`src/rtl/footies_pkg.sv`:
```
// Shared game definitions: character FSM states,
// controller states, coordinate width.
package footies_pkg;

  localparam int COORD_W = 10;

  typedef enum logic [2:0] {
    IDLE            = 3'd0,
    MOVE_FWD        = 3'd1,
    MOVE_BACK       = 3'd2,
    ATTACK_START    = 3'd3,
    ATTACK_ACTIVE   = 3'd4,
    ATTACK_RECOVERY = 3'd5,
    HITSTUN         = 3'd6,
    BLOCK           = 3'd7
  } char_state_e;

  typedef enum logic [1:0] {
    AI_WAIT     = 2'd0,
    AI_DECIDE   = 2'd1,
    AI_ACT      = 2'd2,
    AI_COOLDOWN = 2'd3
  } ai_state_e;

  // Distance from opponent to self; crossover
  // (self left of opponent) saturates to 0.
  function automatic logic [COORD_W-1:0] sat_dist(
    input logic [COORD_W-1:0] self_x,
    input logic [COORD_W-1:0] opp_x
  );
    if (self_x >= opp_x)
      return self_x - opp_x;
    return '0;
  endfunction

endpackage

```
`src/rtl/cpu_opponent_if.sv`:
```
// Character-2 command bus: observed positions/states in,
// one-hot move/attack commands and debug state out.
interface cpu_opponent_if;
  import footies_pkg::*;

  logic               enable;
  logic [COORD_W-1:0] opp_x;
  logic [2:0]         opp_state;
  logic [COORD_W-1:0] self_x;
  logic [2:0]         self_state;
  logic               move_left;
  logic               move_right;
  logic               attack;
  logic [1:0]         ai_state;

  // master: the controller issuing commands
  modport master (
    input  enable, opp_x, opp_state,
    input  self_x, self_state,
    output move_left, move_right, attack,
    output ai_state
  );

  // slave: the game side consuming commands
  modport slave (
    output enable, opp_x, opp_state,
    output self_x, self_state,
    input  move_left, move_right, attack,
    input  ai_state
  );

endinterface

```
`src/rtl/lfsr8.sv`:
```
// 8-bit Fibonacci LFSR, x^8+x^6+x^5+x^4+1.
// Ports: clk, reset (async low), enable, o_value.
module lfsr8 #(
  parameter logic [7:0] SEED = 8'hA5
) (
  input  logic       clk,
  input  logic       reset,
  input  logic       enable,
  output logic [7:0] o_value
);

  // All-zero is the lock-up state.
  localparam logic [7:0] L_SEED =
    (SEED == 8'h00) ? 8'h01 : SEED;

  logic [7:0] r_q;
  logic       w_fb;

  assign w_fb = r_q[7] ^ r_q[5] ^ r_q[4] ^ r_q[3];

  always_ff @(posedge clk or negedge reset) begin
    if (!reset)
      r_q <= L_SEED;
    else if (enable)
      r_q <= {r_q[6:0], w_fb};
  end

  assign o_value = r_q;

endmodule

```
`src/rtl/cpu_opponent.sv`:
```
// Autonomous character-2 controller: WAIT/DECIDE/ACT/COOLDOWN.
// Ports: clk, reset (async low), io (cpu_opponent_if.master).
module cpu_opponent
  import footies_pkg::*;
#(
  parameter int         REACT_CYCLES    = 4,
  parameter int         HOLD_CYCLES     = 3,
  parameter int         COOLDOWN_CYCLES = 8,
  parameter int         ATTACK_RANGE    = 40,
  parameter logic [7:0] LFSR_SEED       = 8'hA5
) (
  input  logic           clk,
  input  logic           reset,
  cpu_opponent_if.master io
);

  localparam logic [7:0] L_REACT_END =
    8'(REACT_CYCLES - 1);
  localparam logic [7:0] L_HOLD_END =
    8'(HOLD_CYCLES - 1);
  localparam logic [7:0] L_COOL_END =
    8'(COOLDOWN_CYCLES - 1);
  localparam logic [COORD_W-1:0] L_RANGE =
    COORD_W'(ATTACK_RANGE);

  ai_state_e          r_state;
  logic [7:0]         r_cnt;
  logic               r_ml;
  logic               r_mr;
  logic               r_atk;

  logic [7:0]         w_lfsr;
  logic [COORD_W-1:0] w_dist;
  logic               w_in_range;
  logic               w_opp_atk;
  logic               w_hit;
  logic               w_retreat;
  logic               w_strike;
  logic               w_feint;
  logic               w_approach;
  logic               w_unused;

  lfsr8 #(
    .SEED    (LFSR_SEED)
  ) u_lfsr (
    .clk     (clk),
    .reset   (reset),
    .enable  (io.enable),
    .o_value (w_lfsr)
  );

  assign w_unused = ^w_lfsr[7:1];

  assign w_dist     = sat_dist(io.self_x, io.opp_x);
  assign w_in_range = (w_dist <= L_RANGE);
  assign w_hit      = (io.self_state == HITSTUN);
  assign w_opp_atk  = (io.opp_state == ATTACK_START) ||
                      (io.opp_state == ATTACK_ACTIVE);

  // Priority chain flattened into exclusive terms.
  assign w_retreat  = !w_hit && w_opp_atk && w_in_range;
  assign w_strike   = !w_hit && !w_opp_atk &&
                      w_in_range && w_lfsr[0];
  assign w_feint    = !w_hit && !w_opp_atk &&
                      w_in_range && !w_lfsr[0];
  assign w_approach = !w_hit && !w_in_range;

  always_ff @(posedge clk or negedge reset) begin
    if (!reset) begin
      r_state <= AI_WAIT;
      r_cnt   <= '0;
      r_ml    <= 1'b0;
      r_mr    <= 1'b0;
      r_atk   <= 1'b0;
    end else if (!io.enable) begin
      r_state <= AI_WAIT;
      r_cnt   <= '0;
      r_ml    <= 1'b0;
      r_mr    <= 1'b0;
      r_atk   <= 1'b0;
    end else begin
      unique case (r_state)
        AI_WAIT: begin
          if (r_cnt == L_REACT_END) begin
            r_state <= AI_DECIDE;
            r_cnt   <= '0;
          end else begin
            r_cnt <= r_cnt + 8'd1;
          end
        end
        AI_DECIDE: begin
          r_cnt <= '0;
          r_ml  <= 1'b0;
          r_mr  <= 1'b0;
          r_atk <= 1'b0;
          unique case (1'b1)
            w_hit:      r_state <= AI_WAIT;
            w_retreat: begin
              r_mr    <= 1'b1;
              r_state <= AI_ACT;
            end
            w_strike: begin
              r_atk   <= 1'b1;
              r_state <= AI_ACT;
            end
            w_feint:    r_state <= AI_WAIT;
            w_approach: begin
              r_ml    <= 1'b1;
              r_state <= AI_ACT;
            end
            default:    r_state <= AI_WAIT;
          endcase
        end
        AI_ACT: begin
          if (w_hit) begin
            // Getting hit cancels any command.
            r_state <= AI_WAIT;
            r_cnt   <= '0;
            r_ml    <= 1'b0;
            r_mr    <= 1'b0;
            r_atk   <= 1'b0;
          end else if (r_atk) begin
            r_state <= AI_COOLDOWN;
            r_cnt   <= '0;
            r_atk   <= 1'b0;
          end else if (r_cnt == L_HOLD_END) begin
            r_state <= AI_WAIT;
            r_cnt   <= '0;
            r_ml    <= 1'b0;
            r_mr    <= 1'b0;
          end else begin
            r_cnt <= r_cnt + 8'd1;
          end
        end
        AI_COOLDOWN: begin
          if (r_cnt == L_COOL_END) begin
            r_state <= AI_WAIT;
            r_cnt   <= '0;
          end else begin
            r_cnt <= r_cnt + 8'd1;
          end
        end
        default: begin
          r_state <= AI_WAIT;
          r_cnt   <= '0;
        end
      endcase
    end
  end

  assign io.move_left  = r_ml;
  assign io.move_right = r_mr;
  assign io.attack     = r_atk;
  assign io.ai_state   = r_state;

endmodule

```
`src/flat_wrapper.sv`:
```
// flat-port wrapper written by rule: the top's interface ports become plain ports
module cpu_opponent_flat import footies_pkg::*;
#(
  parameter int         REACT_CYCLES    = 4,
  parameter int         HOLD_CYCLES     = 3,
  parameter int         COOLDOWN_CYCLES = 8,
  parameter int         ATTACK_RANGE    = 40,
  parameter logic [7:0] LFSR_SEED       = 8'hA5
)
  (clk, reset, io_enable, io_opp_x, io_opp_state, io_self_x, io_self_state, io_move_left, io_move_right, io_attack, io_ai_state);
  cpu_opponent_if io_i ();
  input  logic clk;
  input  logic reset;
  input wire logic [$bits(io_i.enable)-1:0] io_enable;
  input wire logic [$bits(io_i.opp_x)-1:0] io_opp_x;
  input wire logic [$bits(io_i.opp_state)-1:0] io_opp_state;
  input wire logic [$bits(io_i.self_x)-1:0] io_self_x;
  input wire logic [$bits(io_i.self_state)-1:0] io_self_state;
  output wire logic [$bits(io_i.move_left)-1:0] io_move_left;
  output wire logic [$bits(io_i.move_right)-1:0] io_move_right;
  output wire logic [$bits(io_i.attack)-1:0] io_attack;
  output wire logic [$bits(io_i.ai_state)-1:0] io_ai_state;
  assign io_i.enable = io_enable;
  assign io_i.opp_x = io_opp_x;
  assign io_i.opp_state = io_opp_state;
  assign io_i.self_x = io_self_x;
  assign io_i.self_state = io_self_state;
  assign io_move_left = io_i.move_left;
  assign io_move_right = io_i.move_right;
  assign io_attack = io_i.attack;
  assign io_ai_state = io_i.ai_state;
  cpu_opponent #(.REACT_CYCLES(REACT_CYCLES), .HOLD_CYCLES(HOLD_CYCLES), .COOLDOWN_CYCLES(COOLDOWN_CYCLES), .ATTACK_RANGE(ATTACK_RANGE), .LFSR_SEED(LFSR_SEED)) u_core (.clk(clk), .reset(reset), .io(io_i));
endmodule
```
`config.mk`:
```
export PLATFORM = asap7
export DESIGN_NAME = cpu_opponent_flat
export DESIGN_NICKNAME = d
export VERILOG_FILES = /design/src/rtl/footies_pkg.sv /design/src/rtl/cpu_opponent_if.sv /design/src/rtl/lfsr8.sv /design/src/rtl/cpu_opponent.sv /design/src/flat_wrapper.sv
export SDC_FILE = /design/constraint.sdc
export NUM_CORES = 1
export LEC_CHECK = 0
export BUFFER_PORTS_ARGS = -buffer_cell BUFx2_ASAP7_75t_R
export CORE_ASPECT_RATIO = 1.25
export CORE_MARGIN = 1.2
export CORE_UTILIZATION = 51
export CORNER = TC
export DETAILED_ROUTE_END_ITERATION = 6
export HOLD_SLACK_MARGIN = 8.0
export PLACE_DENSITY = 0.78
export SETUP_SLACK_MARGIN = 5.0
export SLEW_MARGIN = 5
export SYNTH_ARGS = -nofsm -noshare
export SYNTH_HDL_FRONTEND = slang
export SYNTH_SLANG_ARGS = --single-unit
```
`constraint.sdc`:
```
# times in ps, capacitances in fF
create_clock -name clk -period 320 [get_ports clk]
set_input_delay 16 -clock clk [delete_from_list [all_inputs] [get_ports clk]]
set_output_delay 16 -clock clk [all_outputs]
set_load 2 [all_outputs]
```
**Word level (Yosys, flattened, before mapping)**

Cells that the tools add are included.

- Input bits: 29
- Register bits after elaboration: 21
- Word-level logic and storage cells: 72

- Equal/unequal tests: 15
- Magnitude comparators: 2
- Reduce and logical (&&, ||, !) cells: 14
- Bitwise gates (word level): 3
- Muxes and demuxes: 30
- $add $sub $neg: 2

Operators with widths:

| operator | count |
|---|---|
| $mux W8 | 6 |
| $pmux W8 S4 | 1 |
| $mux W10 | 2 |
| $eq A8 B2 Y1 const B | 2 |
| $mux W2 | 7 |
| $ge A10 B10 Y1 | 1 |
| $le A10 B6 Y1 const B | 1 |
| $mux W1 | 10 |
| $sub A10 B10 Y10 | 1 |
| $add A8 B1 Y8 const B | 1 |
| $eq A8 B3 Y1 const B | 1 |
| $pmux W2 S4 | 1 |
| $eq A3 B3 Y1 const B | 2 |
| $logic_and A1 B1 Y1 | 6 |
| $ne A3 B2 Y1 const B | 2 |
| $pmux W1 S2 | 3 |
| $reduce_and A3 Y1 | 2 |
| $ne A5 B2 Y1 const B | 1 |
| $eq A2 B2 Y1 const B | 2 |
| $ne A4 B2 Y1 const B | 1 |
| $ne A4 B4 Y1 const B | 1 |
| $eq A3 B2 Y1 const B | 1 |
| $logic_not A1 Y1 | 3 |
| $ne A3 B1 Y1 const B | 1 |
| 5 further kinds | 7 |

**Longest topological paths before layout**

Gate-level depths: netlist of run 1.

- Depth after elaboration: 10
- Mapped depth: 12
- Depth with buffers taken out: 12

**By module**

From an unflattened synthesis of run 1, not the netlist that was laid out.

- Cells, all modules: 194
- Area, all modules: 25.282 um^2

Modules (own cells, without submodules):

| module | seq. area each (um^2) | area each (um^2) | cells an instance | times used |
|---|---|---|---|---|
| cpu_opponent | 4.928 | 19.479 | 155 | 1 |
| lfsr8 | 3.033 | 5.803 | 39 | 1 |

**Worst setup path before layout of run 1**

No wires, ideal clock.

- Path type: input to register
- Start: in io_self_x[1]
- End: reg u_core.r_ml (netlist: u_core.io.move_left)
- Setup time: 28.5 ps
- Data required time: 291.5 ps
- Arrival time: 301.3 ps
- Cell stages on the path: 12
- Setup slack: -9.9 ps
- Cells stage by stage: INVx1 OA211x2 AOI211x1 INVx1 FAx1 AO21x1 AOI221x1 OR3x1 XNOR2x2 NOR2x1 OA211x2 OAI22x1

- Cells in the longest elaborated chain, start to end: 9
- Elaborated cells between the ends (all ways): 11
- Those cells by class: 1 x add/sub; 2 x order compare; 6 x mux; 2 x reduce/logical

Ends and longest elaborated chain:

| element | line | RTL |
|---|---|---|
| start: declaration | flat_wrapper.sv:17 | `input wire logic [$bits(io_i.self_x)-1:0] io_self_x;` |
| $sub A10 B10 Y10 or $ge A10 B10 Y1 (tied branches) | footies_pkg.sv:32, footies_pkg.sv:31 |  |
| $mux W10 or $mux W1 (tied branches) | footies_pkg.sv:31 | `if (self_x >= opp_x)` |
| $mux W10 (*) | footies_pkg.sv:33 | `return '0;` |
| $le A10 B6 Y1 (*) | cpu_opponent.sv:55 | `assign w_in_range = (w_dist <= L_RANGE);` |
| $logic_not A1 Y1 (*) | cpu_opponent.sv:66 | `assign w_approach = !w_hit && !w_in_range;` |
| $logic_and A1 B1 Y1 (*) | cpu_opponent.sv:66 |  |
| $mux W1 (*) | cpu_opponent.sv:96 | `unique case (1'b1)` |
| $pmux W1 S2 (*) | cpu_opponent.sv:82 | `unique case (r_state)` |
| $mux W1 (*) | cpu_opponent.sv:75 | `end else if (!io.enable) begin` |
| end signal: assignment | cpu_opponent.sv:72 | `r_ml <= 1'b0;` |
| end signal: assignment | cpu_opponent.sv:78 | `r_ml <= 1'b0;` |
| end signal: assignment | cpu_opponent.sv:93 | `r_ml <= 1'b0;` |
| end: declaration | cpu_opponent.sv:28 | `logic r_ml;` |

Every way passes the cells marked *; elsewhere a longest branch is shown, timed or not. The select of a mux whose other input is x is not followed.
A chain may end at the register's enable or synchronous reset.

**Final worst setup path of run 1**

- Start: reg u_core.r_cnt[6]
- End: reg u_core.r_state[0] (netlist: u_core.io.ai_state[0])

- Cells in the longest elaborated chain, start to end: 3
- Elaborated cells between the ends (all ways): 7
- Those cells by class: 6 x eq/ne; 1 x reduce/logical

Ends and longest elaborated chain:

| element | line | RTL |
|---|---|---|
| start: declaration | cpu_opponent.sv:27 | `logic [7:0] r_cnt;` |
| start signal: assignment | cpu_opponent.sv:88 | `r_cnt <= r_cnt + 8'd1;` |
| start signal: assignment | cpu_opponent.sv:132 | `r_cnt <= r_cnt + 8'd1;` |
| start signal: assignment | cpu_opponent.sv:140 | `r_cnt <= r_cnt + 8'd1;` |
| $eq A8 B2 Y1, or another cell as far along | cpu_opponent.sv:126 | `end else if (r_cnt == L_HOLD_END) begin` |
| $ne A5 B2 Y1 (no source line) or $ne A3 B2 Y1 (tied branches) | - |  |
| $reduce_and A3 Y1 (no source line) (*) | - |  |
| end signal: assignment | cpu_opponent.sv:123 | `r_state <= AI_COOLDOWN;` |
| end signal: assignment | cpu_opponent.sv:127 | `r_state <= AI_WAIT;` |
| end signal: assignment | cpu_opponent.sv:137 | `r_state <= AI_WAIT;` |
| end: declaration | cpu_opponent.sv:26 | `ai_state_e r_state;` |

Every way passes the cells marked *; elsewhere a longest branch is shown, timed or not.

==> run_results.csv, run 1 <==
group,metric,value,unit
timing,min_period_over_period,0.966,
routing,routed_wl,411,um
floorplan,num_rows,27,
synthesis,synth_seq_cells,21,
cts,cts_htree_levels,1,
finish,diodes,0,
power_and_ir_drop,power,0.000310,W
timing,finalSetupViolCount,0,
critical_path,critPathCaptureType,"flip-flop",
placed_design,port_buffers,33,
cts,cts_buffers,3,
global_routing,grtUsageTotal,0.0632,
critical_path,critical_path_class,"flip-flop to flip-flop",
global_routing,gr-total-overflow,0,
timing,max_freq,3240,MHz
placed_design,dpl-instance-area,29.9,um^2
cts,cts_sinks,21,
routing,dr_wl_m3,218,um
power_and_ir_drop,p_leak,21.6,nW
routing,drt-initial-drc-count,30,
synthesis,synthCells,186,
critical_path,slowest_stage,"DFFASRHQNx1",
finish,final_cell_mix,"BUFx2 (40), INVx1 (33), DFFASRHQNx1 (21), TIEHIx1 (21), NAND2x1 (18)",
timing,rsz0062_at_grt,"false",
routing,drt_drc_violations_left,0,
global_routing,grt_pass1_wl,706,um
cts,cts_tree,"built",
critical_path,slowest_delay,71,ps
floorplan,die_w,8.54,um
power_and_ir_drop,peakVddDrop,2360,uV
routing,wl_m4,30,um
critical_path,critPathLaunchType,"flip-flop",
global_routing,grt_pass1_vias,1761,
finish,syn_to_final_growth,27.3,%
cts,clk_latency,47,ps
synthesis,postSynthAreaPerCell,0.129,um^2
routing,wl_m2,137,um
hold_path,hold_path.class,"input port to flip-flop",
critical_path,critPathMaxFanout,6,
global_routing,grt_max_degree,22,
placed_design,post-dp-hpwl,354,um
cts,ctsLongestPathBuffers,2,
finish,final_nets,287,
critical_path,crit_required,354,ps
finish,final_cell_area,30.6,um^2
cts,cts.clk_slew.worst_paths,37,ps
finish,multiInputGateArea,14.3,um^2
floorplan,die_h,10.1,um
finish,drive_gt1_frac,0.438,
critical_path,path_cells,"AND5x1 -> AND4x1 -> INVx1 -> AO32x1 -> AND2x2 -> AND2x2 -> INVx1 -> AO22x2",
floorplan,dieArea,86.1,um^2
synthesis,synth_cell_types,36,
outcome,outcome,"finished clean",
power_and_ir_drop,p_per_area,10100,nW/um^2
routing,viasPerCell,5.83,
timing,final_max_slew_viol_count,0,
synthesis,yosysWarningCount,1,
critical_path,cp_data_arrival_time,343,ps
routing,antenna_left,0,
routing,routed-via-count,1807,
job,maxCapViolations,0,
synthesis,ys_seq_area_frac,0.331,
timing,clock_skew,5.07,ps
finish,n_fill_cell,260,
routing,highest_layer,"M5",
routing,drtPass1Iterations,3,
synthesis,netlist_area,24.0,um^2
cts,clockRootBuffer,"BUFx2",
timing,fin_crit,309,ps
floorplan,start_util,0.545,
timing,hold_viol_final,0,
placed_design,place_congestion,0.489,
finish,layout_commonest_cell,"BUFx2",
routing,wl_per_cell,1.33,um
timing,tightestPinTransition,99.6,ps
timing,relSlewSlack,0.689,
finish,ff_latch_area,7.96,um^2
floorplan,ioPinCount,34,
floorplan,core-area,44.1,um^2
cts,postCtsSetupBuffers,0,
## cells in the mapped netlist
cell type,count,area [um^2]
AND2x2,11,0.962
AND3x1,9,0.787
AND4x1,4,0.408
AND5x1,1,0.117
AO21x1,6,0.525
AO21x2,3,0.306
AO22x1,2,0.262
AO22x2,1,0.146
AO31x2,1,0.233
AO32x1,5,0.583
AOI211x1,1,0.175
AOI21x1,2,0.233
AOI221x1,2,0.408
BUFx2,2,0.146
DFFASRHQNx1,21,7.96
FAx1,1,0.204
INVx1,36,1.57
INVx2,1,0.0583
MAJx2,3,0.394
NAND2x1,18,1.57
NAND3x1,1,0.160
NOR2x1,3,0.262
NOR3x1,1,0.160
OA211x2,5,0.583
OA21x2,10,1.02
OA22x2,1,0.146
OAI21x1,2,0.233
OAI22x1,2,0.292
OR2x2,4,0.350
OR3x1,5,0.437
OR4x1,1,0.102
OR5x1,1,0.117
TIEHIx1,1,0.0437
XNOR2x1,2,0.350
XNOR2x2,10,1.60
XOR2x2,7,1.12
## power breakdown
| part | internal (W) | switching [W] |
|---|---|---|
| Combinational | 0.0000860 | 0.0000722 |
| Clock | 0.0000228 | 0.0000234 |
| Sequential | 0.0000879 | 0.0000174 |
| Total | 0.000197 | 0.000113 |
## area by class of cell
| class | instances | area share |
|---|---|---|
| multi-input combinational | 125 | 0.466 |
| sequential | 21 | 0.260 |
| timing repair buffer | 48 | 0.120 |
| inverter | 37 | 0.0591 |
| tap | 54 | 0.0515 |
| tie | 21 | 0.0300 |
| clock buffer | 4 | 0.0138 |
## final timing paths
check,from,to,slack (ps),cells after the start
worst min register to register,u_core.io.move_left,u_core.io.move_left,57,1
worst max register to register,u_core.r_cnt[6],u_core.io.ai_state[0],11,8
min in group asynchronous,reset,u_core.u_lfsr.o_value[1],18,4
max in group asynchronous,reset,u_core.u_lfsr.o_value[7],244,4
worst max-delay path,u_core.r_cnt[6],u_core.io.ai_state[0],11,8
worst min-delay path,io_enable,u_core.u_lfsr.o_value[5],16,3
## cells by family (layout without fill, tap and decap cells)
family | Yosys count | after routing | synth area share
AND/OR/NAND/NOR | 59 | 59 | 0.226
AO/OA/AOI/OAI | 43 | 43 | 0.214
adder cells (fa/ha/maj) | 4 | 4 | 0.0249
buffers and inverters | 39 | 89 | 0.0740
XOR/XNOR | 19 | 19 | 0.128
flip-flops | 21 | 21 | 0.331
other | 1 | 21 | 0.00182
## metal layers
metal / track usage / vias up
M2: 0.122 / 982
M7: 0 / -
M3: 0.136 / 71
M6: 0 / 0
M5: 0.0319 / 0
M4: 0.0164 / 19
M1: - / 735
## repair_timing
action	in CTS	in global routing
gates resized for setup	0	0
endpoints found under the hold margin	22	0
setup endpoints to repair	0	2
hold buffers	4	0
## sequential cells by signal (all words and copies together) (netlist names)
signal / cells
u_core.u_lfsr.o_value: 8
u_core.io.move_right: 1
u_core.io.ai_state: 2
u_core.io.move_left: 1
u_core.r_cnt: 8
u_core.io.attack: 1
## metrics by stage
stage               std cells  hold slack, ps  TNS, ps  utilization  worst slack (ps)
floorplan                 206           -10.7    -5.51            -             -5.51
global placement          302            33.8     -139        0.678             -41.5
detailed placement        302            32.8     -149        0.678             -44.3
CTS                       310            15.0        0        0.694              12.9
global route              310            13.4        0        0.694              6.01
finish                    310            15.6        0        0.694              11.0
## worst max-delay path, delay by kind of cell (launching register included)
family                 cells  cell delay (ps)
AOI/OAI and AO/OA          2               56
buffers and inverters      2               21
and+or+nand+nor            4              148
DFF                        1               71
(Power assumes the default switching activity.)
==> run 2, diff against run 1 <==
==> constraint.sdc (replaced) <==
# times in ps, capacitances in fF
create_clock -name clk -period 320 [get_ports clk]
set_input_delay 0 -clock clk [delete_from_list [all_inputs] [get_ports clk]]
set_output_delay 0 -clock clk [all_outputs]
set_load 2 [all_outputs]
==> run_results.csv, run 2 (same netlist as run 1, synthesis figures left out) <==
group,metric,value,unit
routing,wl_per_cell,1.31,um
power_and_ir_drop,peakVddDrop,2320,uV
global_routing,gr-total-overflow,0,
global_routing,grt_pass1_vias,1806,
timing,finalSetupViolCount,0,
finish,diodes,0,
floorplan,die_h,10.1,um
cts,cts_resized,0,
critical_path,critPathMaxFanout,6,
critical_path,critical_path_class,"flip-flop to flip-flop",
placed_design,port_buffers,33,
timing,min_period_over_period,0.954,
outcome,outcome,"finished clean",
floorplan,core-area,44.1,um^2
timing,hold_viol_final,0,
routing,drt-initial-drc-count,25,
routing,viasPerCell,5.73,
power_and_ir_drop,comb_power_share,0.529,
timing,relSlewSlack,0.700,
finish,layout_commonest_cell,"BUFx2",
cts,cts_tree,"built",
cts,ctsLongestPathBuffers,2,
timing,rsz0062_at_grt,"false",
routing,routed-via-count,1810,
power_and_ir_drop,power,0.000300,W
power_and_ir_drop,p_sw_frac,0.374,
finish,final_nets,293,
floorplan,die_w,8.54,um
cts,cts_htree_levels,1,
timing,tightestPinTransition,95.9,ps
routing,antenna_left,0,
power_and_ir_drop,p_int,0.000188,W
critical_path,slowest_delay,72,ps
floorplan,dieArea,86.1,um^2
power_and_ir_drop,clock_power_share,0.121,
floorplan,ioPinCount,34,
timing,final_max_slew_viol_count,0,
cts,cts_sinks,21,
timing,fin_crit,305,ps
cts,cts_buffers,3,
placed_design,place_congestion,0.497,
critical_path,cp_data_arrival_time,342,ps
power_and_ir_drop,p_per_area,9770,nW/um^2
routing,routed_wl,414,um
global_routing,grt_max_degree,23,
finish,drive_gt1_frac,0.439,
power_and_ir_drop,p_sw,0.000112,W
critical_path,critPathLaunchType,"flip-flop",
power_and_ir_drop,p_leak,21.8,nW
critical_path,slowest_stage,"DFFASRHQNx1",
routing,drtPass1Iterations,2,
timing,clock_skew,5.50,ps
routing,drt_drc_violations_left,0,
finish,final_cell_mix,"BUFx2 (45), INVx1 (36), DFFASRHQNx1 (21), TIEHIx1 (21), NAND2x1 (18)",
hold_path,hold_path.class,"input port to flip-flop",
finish,syn_to_final_growth,28.0,%
cts,cts.clk_slew.worst_paths,37,ps
critical_path,critPathCaptureType,"flip-flop",
critical_path,path_cells,"AND5x1 -> AND4x1 -> INVx1 -> AO32x1 -> AND2x2 -> AND2x2 -> INVx1 -> AO22x2",
cts,clk_latency,48,ps
global_routing,grt_pass1_wl,711,um
timing,max_freq,3270,MHz
cts,clockRootBuffer,"BUFx2",
power_and_ir_drop,seq_power_share,0.350,
placed_design,post-dp-hpwl,344,um
critical_path,crit_required,356,ps
floorplan,start_util,0.545,
timing,setup_tns,0,ps
job,maxCapViolations,0,
floorplan,num_rows,27,
global_routing,grtUsageTotal,0.0636,
[run 2: what timing repair did]
| item | CTS | global route |
|---|---|---|
| hold buffers | 8 | 0 |
| endpoints found under the setup margin | 0 | 1 |
| setup buffers | 0 | 2 |
| hold endpoints to repair | 25 | 0 |
[run 2: area by class of cell]
type | instances | area (um^2)
Fill cell | 255 | 13.3
Sequential cell | 21 | 7.96
Multi-Input combinational cell | 125 | 14.3
Clock buffer | 4 | 0.292
Tie cell | 21 | 0.919
Timing Repair Buffer | 54 | 4.13
Tap cell | 54 | 1.57
Inverter | 37 | 1.63
[run 2: metal layers]
metal,routed length (um),part of all wire,GRT usage
M3,213,0.51,0.134
M7,0,0,0
M6,0,0,0
M5,26,0.063,0.0299
M2,141,0.34,0.127
M4,33,0.080,0.0184
[run 2: path summary, 6_finish.rpt]
kind,start,to,slack [ps],cells past startpoint
max in group asynchronous,reset,u_core.u_lfsr.o_value[2],242,5
min reg2reg,u_core.io.move_left,u_core.io.move_left,59,1
max reg2reg,u_core.r_cnt[5],u_core.io.ai_state[0],15,8
min,io_self_x[9],u_core.io.move_left,13,5
min in group asynchronous,reset,u_core.io.attack,21,5
max,u_core.r_cnt[5],u_core.io.ai_state[0],15,8
[run 2: stage by stage]
step                instances  hold WS (ps)  utilization  setup WS (ps)  cell area [um^2]
floorplan                 206         -26.7            -           6.14              24.9
global placement          302          17.5        0.674          -18.3              29.7
detailed placement        302          17.9        0.674          -20.9              29.7
CTS                       314          14.4        0.694           13.9              30.6
global route              316          14.1        0.698           5.54              30.8
finish                    316          13.2        0.698           14.6              30.8
[run 2: power by group through the flow]
stage	clock (W)	combinational [W]	sequential, W
after floorplan	0	0.000121	0.000109
after global placement	0	0.000155	0.000107
after detailed placement	0	0.000156	0.000108
after CTS	0.0000360	0.000159	0.000105
after global routing	0.0000385	0.000168	0.000107
final	0.0000363	0.000159	0.000105
[run 2: worst max-delay path, delay by kind of cell (launching register included)]
family / cells / cell delay [ps]
flip-flops: 1 / 72
AND/OR/NAND/NOR: 4 / 144
buffers and inverters: 2 / 21
AO/OA/AOI/OAI: 2 / 56
==> run 3, diff against run 2 <==
==> constraint.sdc (replaced) <==
# times in ps, capacitances in fF
create_clock -name clk -period 265 [get_ports clk]
set_input_delay 0 -clock clk [delete_from_list [all_inputs] [get_ports clk]]
set_output_delay 0 -clock clk [all_outputs]
set_load 2 [all_outputs]
==> run_results.csv, run 3 (same netlist as run 1, synthesis figures left out) <==
group,metric,value,unit
outcome,outcome,"finished with violations",
outcome,violations,"setup timing",
hold_path,hold_path.class,"input port to flip-flop",
cts,cts_sinks,21,
critical_path,rr_worst_depth,8,
cts,clockRootBuffer,"BUFx2",
critical_path,cp_data_arrival_time,311,ps
floorplan,die_w,8.54,um
floorplan,die_h,10.1,um
critical_path,critPathMaxFanout,4,
finish,n_fill_cell,230,
routing,wl_m2,136,um
critical_path,crit_buf_inv,2,
power_and_ir_drop,power,0.000406,W
floorplan,dieArea,86.1,um^2
power_and_ir_drop,p_leak,26.2,nW
finish,ff_latch_area,7.96,um^2
critical_path,slowest_stage,"DFFASRHQNx1",
hold_path,worst_hold_startpoint,"io_self_x[9]",
floorplan,num_rows,27,
critical_path,r2r_setup_slack,-15,ps
placed_design,place_congestion,0.498,
timing,clock_skew,3.82,ps
routing,drtPass1Iterations,3,
routing,routed_wl,437,um
placed_design,port_buffers,33,
routing,wl_per_cell,1.30,um
timing,relSlewSlack,0.698,
critical_path,r2r_start,"u_core.r_cnt[5]",
routing,drt_drc_violations_left,0,
cts,cts_tree,"built",
timing,fin_crit,280,ps
power_and_ir_drop,comb_power_share,0.590,
timing,min_period_over_period,1.06,
critical_path,crit_required,296,ps
placed_design,dpl-instance-area,32.0,um^2
global_routing,grt_pass1_wl,756,um
routing,drt-initial-drc-count,16,
finish,final_cell_area,33.6,um^2
global_routing,gr-total-overflow,0,
power_and_ir_drop,p_sw,0.000145,W
placed_design,pre_cts_slack,-80.6,ps
floorplan,core-area,44.1,um^2
routing,antenna_left,0,
finish,drive_gt1_frac,0.502,
global_routing,grtUsageTotal,0.0677,
timing,fin_ws,-14.9,ps
critical_path,path_cells,"AND5x2 -> AND4x1 -> INVx1 -> AO32x1 -> AND2x2 -> AND2x4 -> INVx2 -> AO22x2",
finish,final_cell_mix,"BUFx2 (39), BUFx3 (36), INVx1 (32), DFFASRHQNx1 (21), TIEHIx1 (21)",
timing,rsz0062_at_grt,"true",
timing,finalSetupViolCount,6,
floorplan,ioPinCount,34,
finish,syn_to_final_growth,39.8,%
power_and_ir_drop,clock_power_share,0.105,
cts,cts.clk_slew.worst_paths,34,ps
placed_design,post-dp-hpwl,362,um
routing,dr_wl_m3,243,um
critical_path,r2r-end,"u_core.io.ai_state[0]",
power_and_ir_drop,p_int,0.000261,W
global_routing,grt_pass1_vias,1933,
timing,max_freq,3570,MHz
power_and_ir_drop,p_sw_frac,0.357,
finish,multiInputGateArea,14.6,um^2
routing,routed-via-count,1901,
critical_path,critical_path_class,"flip-flop to flip-flop",
job,maxCapViolations,0,
hold_path,hold_end,"u_core.io.ai_state[1]",
routing,viasPerCell,5.64,
power_and_ir_drop,seq_power_share,0.306,
power_and_ir_drop,p_per_area,12100,nW/um^2
cts,ctsLongestPathBuffers,2,
finish,layout_commonest_cell,"BUFx2",
hold_path,holdPathStages,5,
global_routing,grt_max_degree,23,
critical_path,slowest_delay,68,ps
critical_path,critPathCaptureType,"flip-flop",
finish,diodes,0,
timing,tightestPinTransition,96.7,ps
critical_path,critPathLaunchType,"flip-flop",
routing,wl_m4,34,um
cts,clk_latency,46,ps
timing,final_max_slew_viol_count,0,
finish,post-route-util,0.762,
timing,hold_viol_final,0,
cts,cts_buffers,3,
floorplan,start_util,0.545,
cts,cts_htree_levels,1,
finish,final_nets,314,
critical_path,cpLargestDelayFamily,"simple AND/OR/NAND/NOR gates",
power_and_ir_drop,peakVddDrop,2770,uV
==> run 3: cell count changes in the layout (fill, tap and decap cells not counted), sizes merged <==
cell and delta:
BUF +21
==> run 3: power groups by stage <==
stage | combinational, W | clock [W] | sequential (W)
final | 0.000239 | 0.0000425 | 0.000124
after global routing | 0.000251 | 0.0000464 | 0.000125
after CTS | 0.000235 | 0.0000440 | 0.000124
after detailed placement | 0.000231 | 0 | 0.000127
after global placement | 0.000228 | 0 | 0.000127
after floorplan | 0.000151 | 0 | 0.000132
==> run 3: worst max-delay path by stage <==
| stage | start | to | slack, ps | depth (start not counted) |
|---|---|---|---|---|
| after global placement | io_self_x[1] | u_core.io.move_left | -78 | 13 |
| after floorplan | io_self_x[0] | u_core.io.move_left | -44 | 12 |
| after global routing | u_core.r_cnt[7] | u_core.io.ai_state[0] | -24 | 8 |
| final | u_core.r_cnt[5] | u_core.io.ai_state[0] | -15 | 8 |
| after detailed placement | io_self_x[1] | u_core.io.move_left | -81 | 13 |
| after CTS | u_core.r_cnt[7] | u_core.io.ai_state[0] | -17 | 8 |
==> run 3: what timing repair did <==
action / in CTS / in global routing
endpoints found under the setup margin: 9 / 10
setup buffers: 2 / 3
resized for setup: 9 / 2
hold buffers: 6 / 0
pin swaps: 20 / 14
hold endpoints to repair: 26 / 0
==> run 3: metal layers <==
layer / up-vias / track usage
M7: - / 0
M6: 0 / 0
M5: 2 / 0.0279
M4: 17 / 0.0194
M3: 66 / 0.157
M2: 1027 / 0.120
M1: 789 / -
==> run 3: stage by stage <==
| step | hold WS (ps) | TNS (ps) | std cells |
|---|---|---|---|
| detailed placement | 17.5 | -316 | 322 |
| floorplan | -26.7 | -193 | 206 |
| finish | 15.4 | -42.8 | 337 |
| global placement | 17.8 | -302 | 322 |
| global route | 14.5 | -104 | 337 |
| CTS | 13.2 | -51.3 | 334 |
==> run 3: final cells by class <==
class | instances | area share
Clock buffer | 4 | 0.00868
Tap cell | 54 | 0.0469
Sequential cell | 21 | 0.237
Timing Repair Buffer | 75 | 0.193
Tie cell | 21 | 0.0273
Inverter | 37 | 0.0542
Multi-Input combinational cell | 125 | 0.433
==> run 3: worst register-to-register path, delay by kind of cell, from the launching register on <==
family                 cells  stage delay, ps
AND/OR/NAND/NOR            4             127
flip-flops                 1              68
AO/OA/AOI/OAI              2              53
buffers and inverters      2              17
